### src/rtl/cpu_pipe_pkg.sv
// Shared pipeline types and constants for the in-order RISC-V core.
// Default widths match NREG=32, DEPTH=3; hazard_scoreboard re-derives its own widths from its parameters.
package cpu_pipe_pkg;

   localparam int unsigned NREG_DEF  = 32;
   localparam int unsigned DEPTH_DEF = 3;
   localparam int unsigned AW_DEF    = $clog2(NREG_DEF);
   localparam int unsigned LW_DEF    = $clog2(DEPTH_DEF + 1);

   typedef logic [LW_DEF-1:0] fwd_sel_t;

   localparam int unsigned LAT_ALU     = 1;
   localparam int unsigned LAT_LOAD    = 2;
   localparam int unsigned FWD_REGFILE = 0;

   typedef struct packed {
      logic              valid;
      logic [AW_DEF-1:0] rd;
      logic [LW_DEF-1:0] lat;
   } sb_entry_t;

endpackage

### src/rtl/hazard_scoreboard_match.sv
// Per-operand youngest-writer search over the tracked stages.
// Produces the hazard flag and the EX forwarding select for one source operand.
module hazard_match
   import cpu_pipe_pkg::*;
#(
   parameter int unsigned AW    = 5,
   parameter int unsigned LW    = 2,
   parameter int unsigned DEPTH = 3
) (
   input  logic [AW-1:0]       rs,
   input  logic                used,
   input  logic [DEPTH-1:0]    ent_valid,
   input  logic [DEPTH*AW-1:0] ent_rd,
   input  logic [DEPTH*LW-1:0] ent_lat,
   output logic                hazard,
   output logic [LW-1:0]       sel
);

   logic found;

   // At the consumer's EX cycle the writer found at slot j sits one stage further on.
   always_comb begin
      hazard = 1'b0;
      sel    = LW'(FWD_REGFILE);
      found  = 1'b0;
      if (used && (rs != '0)) begin
         for (int unsigned j = 0; j < DEPTH; j++) begin
            if (!found && ent_valid[j] && (ent_rd[j*AW +: AW] == rs)) begin
               found = 1'b1;
               if ((j + 1) < 32'(ent_lat[j*LW +: LW])) begin
                  hazard = 1'b1;
               end else if ((j + 1) < DEPTH) begin
                  sel = LW'(j + 1);
               end
            end
         end
      end
   end

endmodule

### src/rtl/hazard_scoreboard.sv
// Unified hazard/forwarding controller: tracks in-flight writers, raises the ID stall, registers EX selects.
// Define HAZARD_PERF_EN to add saturating stall/flush performance counters.
module hazard_scoreboard
   import cpu_pipe_pkg::*;
#(
   parameter int unsigned NREG  = 32,
   parameter int unsigned NSRC  = 2,
   parameter int unsigned DEPTH = 3,
   parameter int unsigned AW    = $clog2(NREG),
   parameter int unsigned LW    = $clog2(DEPTH + 1)
) (
   input  logic                 clk_i,
   input  logic                 rst_i,
   input  logic                 id_valid_i,
   input  logic [NSRC*AW-1:0]   id_rs_i,
   input  logic [NSRC-1:0]      id_rs_used_i,
   input  logic [AW-1:0]        id_rd_i,
   input  logic                 id_regwrite_i,
   input  logic [LW-1:0]        id_lat_i,
   input  logic                 flush_i,
   output logic                 stall_o,
   output logic [NSRC*LW-1:0]   ex_fwd_sel_o
`ifdef HAZARD_PERF_EN
   ,
   input  logic                 perf_clr_i,
   output logic [31:0]          perf_stall_cnt_o,
   output logic [31:0]          perf_flush_cnt_o
`endif
);

   typedef struct packed {
      logic          valid;
      logic [AW-1:0] rd;
      logic [LW-1:0] lat;
   } entry_t;

   entry_t ent [DEPTH];

   logic [DEPTH-1:0]    ent_valid;
   logic [DEPTH*AW-1:0] ent_rd;
   logic [DEPTH*LW-1:0] ent_lat;
   logic [NSRC-1:0]     op_hazard;
   logic [NSRC*LW-1:0]  sel_next;
   logic                issue;
   logic                load_e0;
   logic [LW-1:0]       lat_in;

   always_comb begin
      ent_valid = '0;
      ent_rd    = '0;
      ent_lat   = '0;
      for (int unsigned j = 0; j < DEPTH; j++) begin
         ent_valid[j]         = ent[j].valid;
         ent_rd[j*AW +: AW]   = ent[j].rd;
         ent_lat[j*LW +: LW]  = ent[j].lat;
      end
   end

   for (genvar n = 0; n < NSRC; n++) begin : g_op
      hazard_match #(
         .AW    (AW),
         .LW    (LW),
         .DEPTH (DEPTH)
      ) u_match (
         .rs        (id_rs_i[n*AW +: AW]),
         .used      (id_rs_used_i[n]),
         .ent_valid (ent_valid),
         .ent_rd    (ent_rd),
         .ent_lat   (ent_lat),
         .hazard    (op_hazard[n]),
         .sel       (sel_next[n*LW +: LW])
      );
   end

   assign stall_o = id_valid_i & ~flush_i & (|op_hazard);
   assign issue   = id_valid_i & ~stall_o & ~flush_i;
   assign load_e0 = issue & id_regwrite_i & (id_rd_i != '0);
   assign lat_in  = (id_lat_i == '0) ? LW'(LAT_ALU) : id_lat_i;

   // The back pipeline never holds: a stall or flush simply feeds a bubble into slot 0.
   always_ff @(posedge clk_i or posedge rst_i) begin
      if (rst_i) begin
         for (int unsigned k = 0; k < DEPTH; k++) begin
            ent[k] <= '0;
         end
         ex_fwd_sel_o <= '0;
      end else begin
         ent[0] <= load_e0 ? '{valid: 1'b1, rd: id_rd_i, lat: lat_in} : '0;
         for (int unsigned k = 1; k < DEPTH; k++) begin
            ent[k] <= ent[k-1];
         end
         ex_fwd_sel_o <= issue ? sel_next : '0;
      end
   end

   lat_range_a: assert property (@(posedge clk_i) disable iff (rst_i)
      (id_valid_i && id_regwrite_i) |-> (32'(id_lat_i) < DEPTH));

`ifdef HAZARD_PERF_EN
   always_ff @(posedge clk_i or posedge rst_i) begin
      if (rst_i) begin
         perf_stall_cnt_o <= '0;
         perf_flush_cnt_o <= '0;
      end else if (perf_clr_i) begin
         perf_stall_cnt_o <= '0;
         perf_flush_cnt_o <= '0;
      end else begin
         if (stall_o && (perf_stall_cnt_o != '1)) begin
            perf_stall_cnt_o <= perf_stall_cnt_o + 32'd1;
         end
         if (flush_i && (perf_flush_cnt_o != '1)) begin
            perf_flush_cnt_o <= perf_flush_cnt_o + 32'd1;
         end
      end
   end
`endif

endmodule

### config.mk
export PLATFORM = asap7
export DESIGN_NAME = hazard_scoreboard
export DESIGN_NICKNAME = d
export VERILOG_FILES = /design/src/rtl/cpu_pipe_pkg.sv /design/src/rtl/hazard_scoreboard_match.sv /design/src/rtl/hazard_scoreboard.sv
export SDC_FILE = /design/constraint.sdc
export NUM_CORES = 1
export LEC_CHECK = 0
export ABC_CLOCK_PERIOD_IN_PS = 310
export BUFFER_PORTS_ARGS = -buffer_cell BUFx4_ASAP7_75t_R
export CAP_MARGIN = 20
export CORE_MARGIN = 2
export CORE_UTILIZATION = 53
export CORNER = BC
export DETAILED_ROUTE_END_ITERATION = 10
export PLACE_DENSITY = 0.79
export REMOVE_ABC_BUFFERS = 1
export SLEW_MARGIN = 20
export SYNTH_ARGS = -nofsm -noshare
export SYNTH_HDL_FRONTEND = slang
export SYNTH_SLANG_ARGS = --single-unit
### constraint.sdc
# times in ps, capacitances in fF
create_clock -name clk_i -period 310 [get_ports clk_i]
set_clock_uncertainty 10 [all_clocks]
set_input_delay 46.5 -clock clk_i [delete_from_list [all_inputs] [get_ports clk_i]]
set_output_delay 46.5 -clock clk_i [all_outputs]
set_load 2 [all_outputs]
==> flow_metrics.env <==
export IMPL_status="finished, final reports clean"
export IMPL_placed_cells=189
export IMPL_tns_ps=0
export IMPL_fp_dieW_um=9.49
export IMPL_netlist_area_um2=16.0
export IMPL_finalSetupViolCount=0
export IMPL_setup_ws_ps=20.7
export IMPL_h_tree_depth=1
export IMPL_root_buffer="BUFx2"
export IMPL_leakage_uw=0.0101
export IMPL_start_util_pct=57.6
export IMPL_dp_hpwl_um=271
export IMPL_crit_type="flip-flop to output port"
export IMPL_post_cts_setup_buffer_count=0
export IMPL_avgRoutedWirePerCell_um=1.60
export IMPL_portBuffers=28
export IMPL_grt_pass1_vias=1037
export IMPL_std_cell_rows=19
export IMPL_viasPerCell=5.68
export IMPL_critPathBufInv=1
export IMPL_power_density_nw_per_um2=6670
export IMPL_grt_first_pass_wirelength_um=486
export IMPL_whs_ps=16.6
export IMPL_clkLatencyLatePin_ps=33
export IMPL_layout_common_cells="BUFx4 (28), INVx1 (20), DFFASRHQNx1 (20), TIEHIx1 (20), XNOR2x2 (7)"
export IMPL_syn_to_final_growth_pct=30.6
export IMPL_rsz0062_at_grt="no"
export IMPL_vias=1090
export IMPL_cp_top_family="simple AND/OR/NAND/NOR gates"
export IMPL_drt_iter0_drc=18
export IMPL_fin_area_um2=20.8
export IMPL_yosysSeqAreaShare_pct=47.5
export IMPL_drv_slew=0
export IMPL_core_um2=27.7
export IMPL_diodes=0
export IMPL_gp_congestion=0.541
export IMPL_cts_tree="built"
export IMPL_critPathCaptureType="output port"
export IMPL_period_minus_slack_ps=289
export IMPL_die_h_um=9.49
export IMPL_grt_ovfl_total=0
export IMPL_boundaryPins=29
export IMPL_drc=0
export IMPL_drt_wl_total_um=307
export IMPL_place_ws_ps=54.0
export IMPL_hold_viol_final=0
export IMPL_slowest_delay_ps=58
export IMPL_postSynthAreaPerCell_um2=0.152
export IMPL_cp_arrival_ps=233
export IMPL_ys_warn_count=1
export IMPL_slowest_stage="DFFASRHQNx1"
export IMPL_ant_nets=0
export IMPL_die_area_um2=90.0
export IMPL_start_kind="flip-flop"
export IMPL_max_freq_mhz=3460
export IMPL_final_common_cell="BUFx4"
export IMPL_ys_ff_latch=20
export IMPL_cp_data_required_time_ps=254
export IMPL_crit_chain="XNOR2x1 > OR3x1 > OR4x1 > OA21x2 > AOI22x1 > NOR2x1 > BUFx4"
export IMPL_synth_distinct_cells=26
export IMPL_cts_buffers=3
export IMPL_grt_max_degree=21
export IMPL_track_usage_pct=4.20
export IMPL_r2r_start="ent[22]$_DFF_PP0_"
export IMPL_dpl_cell_area_um2=20.6
export IMPL_period_share_pct=93.3
export IMPL_crit_start="ent[22]$_DFF_PP0_"
export IMPL_holdBufCountCts=0
export IMPL_drive_gt1_share_pct=39.6
export IMPL_cts_repair_resized=0
export IMPL_slew_headroom_pct=63.8
export IMPL_clock_path_buffers=2
export IMPL_clkTransAtPathRegs_ps=23
export IMPL_maxCapViolations=0
export IMPL_worst_pin_slew_ps=116
export IMPL_syn_inst=105
export IMPL_cts_sinks=20
export IMPL_nets=180
export IMPL_ir_drop_mv=3.72
export IMPL_fin_cells=192
export IMPL_drt_pass1_iterations=2
export IMPL_crit_fanout=4
export IMPL_hold_path_class="input pin to flip-flop"
export IMPL_holdCritStartpoint="id_rd_i[2]"
worst reg2reg max path, stage by stage, from the launching register on:
cell         delay [ps]
DFFASRHQNx1          58
XNOR2x1              21
OR3x1                21
OR4x1                35
OA21x2               22
AOI22x1              13
BUFx3                23
AND5x1               32
per-stage QoR:
step / power (µW) / utilization [%]
2_1_floorplan: 84.4 / -
3_3_place_gp: 99.8 / 74.5
3_5_place_dp: 100 / 74.5
4_1_cts: 140 / 75.3
5_1_grt: 144 / 75.3
6_report: 139 / 75.3
cell type report:
class,instances,area (µm²)
Fill cell,148,6.85
Sequential cell,20,7.58
Timing Repair Buffer,29,2.95
Inverter,20,0.875
Tie cell,20,0.875
Tap cell,38,1.11
Multi-Input combinational cell,62,7.25
Clock buffer,3,0.219
state kept, by name (all words and copies together) (netlist names):
signal / cells
ex_fwd_sel_o: 4
ent: 16
report_power, final:
group	internal (µW)	switching, µW
Combinational	21.5	15.9
Sequential	58.9	2.12
Clock	13.3	27.2
synthesized netlist by cell type:
cell	n	area, µm²
AO21x1	3	0.262
AND2x2	3	0.262
OR2x2	1	0.0875
XNOR2x1	3	0.525
AOI22x1	1	0.146
BUFx6f	1	0.146
TIEHIx1	1	0.0437
BUFx2	1	0.0729
OAI22x1	1	0.146
INVx1	20	0.875
AND4x1	1	0.102
NAND2x1	2	0.175
AO221x1	1	0.146
XNOR2x2	7	1.12
OR3x2	1	0.102
OR4x1	5	0.510
AND5x1	4	0.467
XOR2x2	4	0.642
DFFASRHQNx1	20	7.58
AND4x2	6	0.700
OAI21x1	1	0.117
AO221x2	1	0.160
AND3x1	3	0.262
NOR2x1	5	0.437
OR3x1	3	0.262
OA21x2	6	0.612
per-layer routing:
| metal | global-route usage, % | wire [µm] |
|---|---|---|
| M6 | 0 | 0 |
| M5 | 1.74 | 18 |
| M4 | 2.08 | 34 |
| M3 | 7.95 | 144 |
| M2 | 8.79 | 109 |
| M7 | 0 | 0 |
kinds of logic after synthesis:
logic type	synth area share, %
and+or+nand+nor	21.1
buffers and inverters	6.85
DFF	47.5
AOI/OAI and AO/OA	9.95
xor gates and xnor gates	14.3
other	0.274
final timing paths:
check                                            end  cells past startpoint  slack (ps)
max                                          stall_o                      7          21
min                                ent[20]$_DFF_PP0_                      2          17
max reg2reg                ex_fwd_sel_o[0]$_DFF_PP0_                      7          62
min reg2reg                         ent[8]$_DFF_PP0_                      1          22
max in group asynchronous          ent[12]$_DFF_PP0_                      2         237
min in group asynchronous  ex_fwd_sel_o[0]$_DFF_PP0_                      2          33
Note: power is estimated with default switching activity, not from simulation.
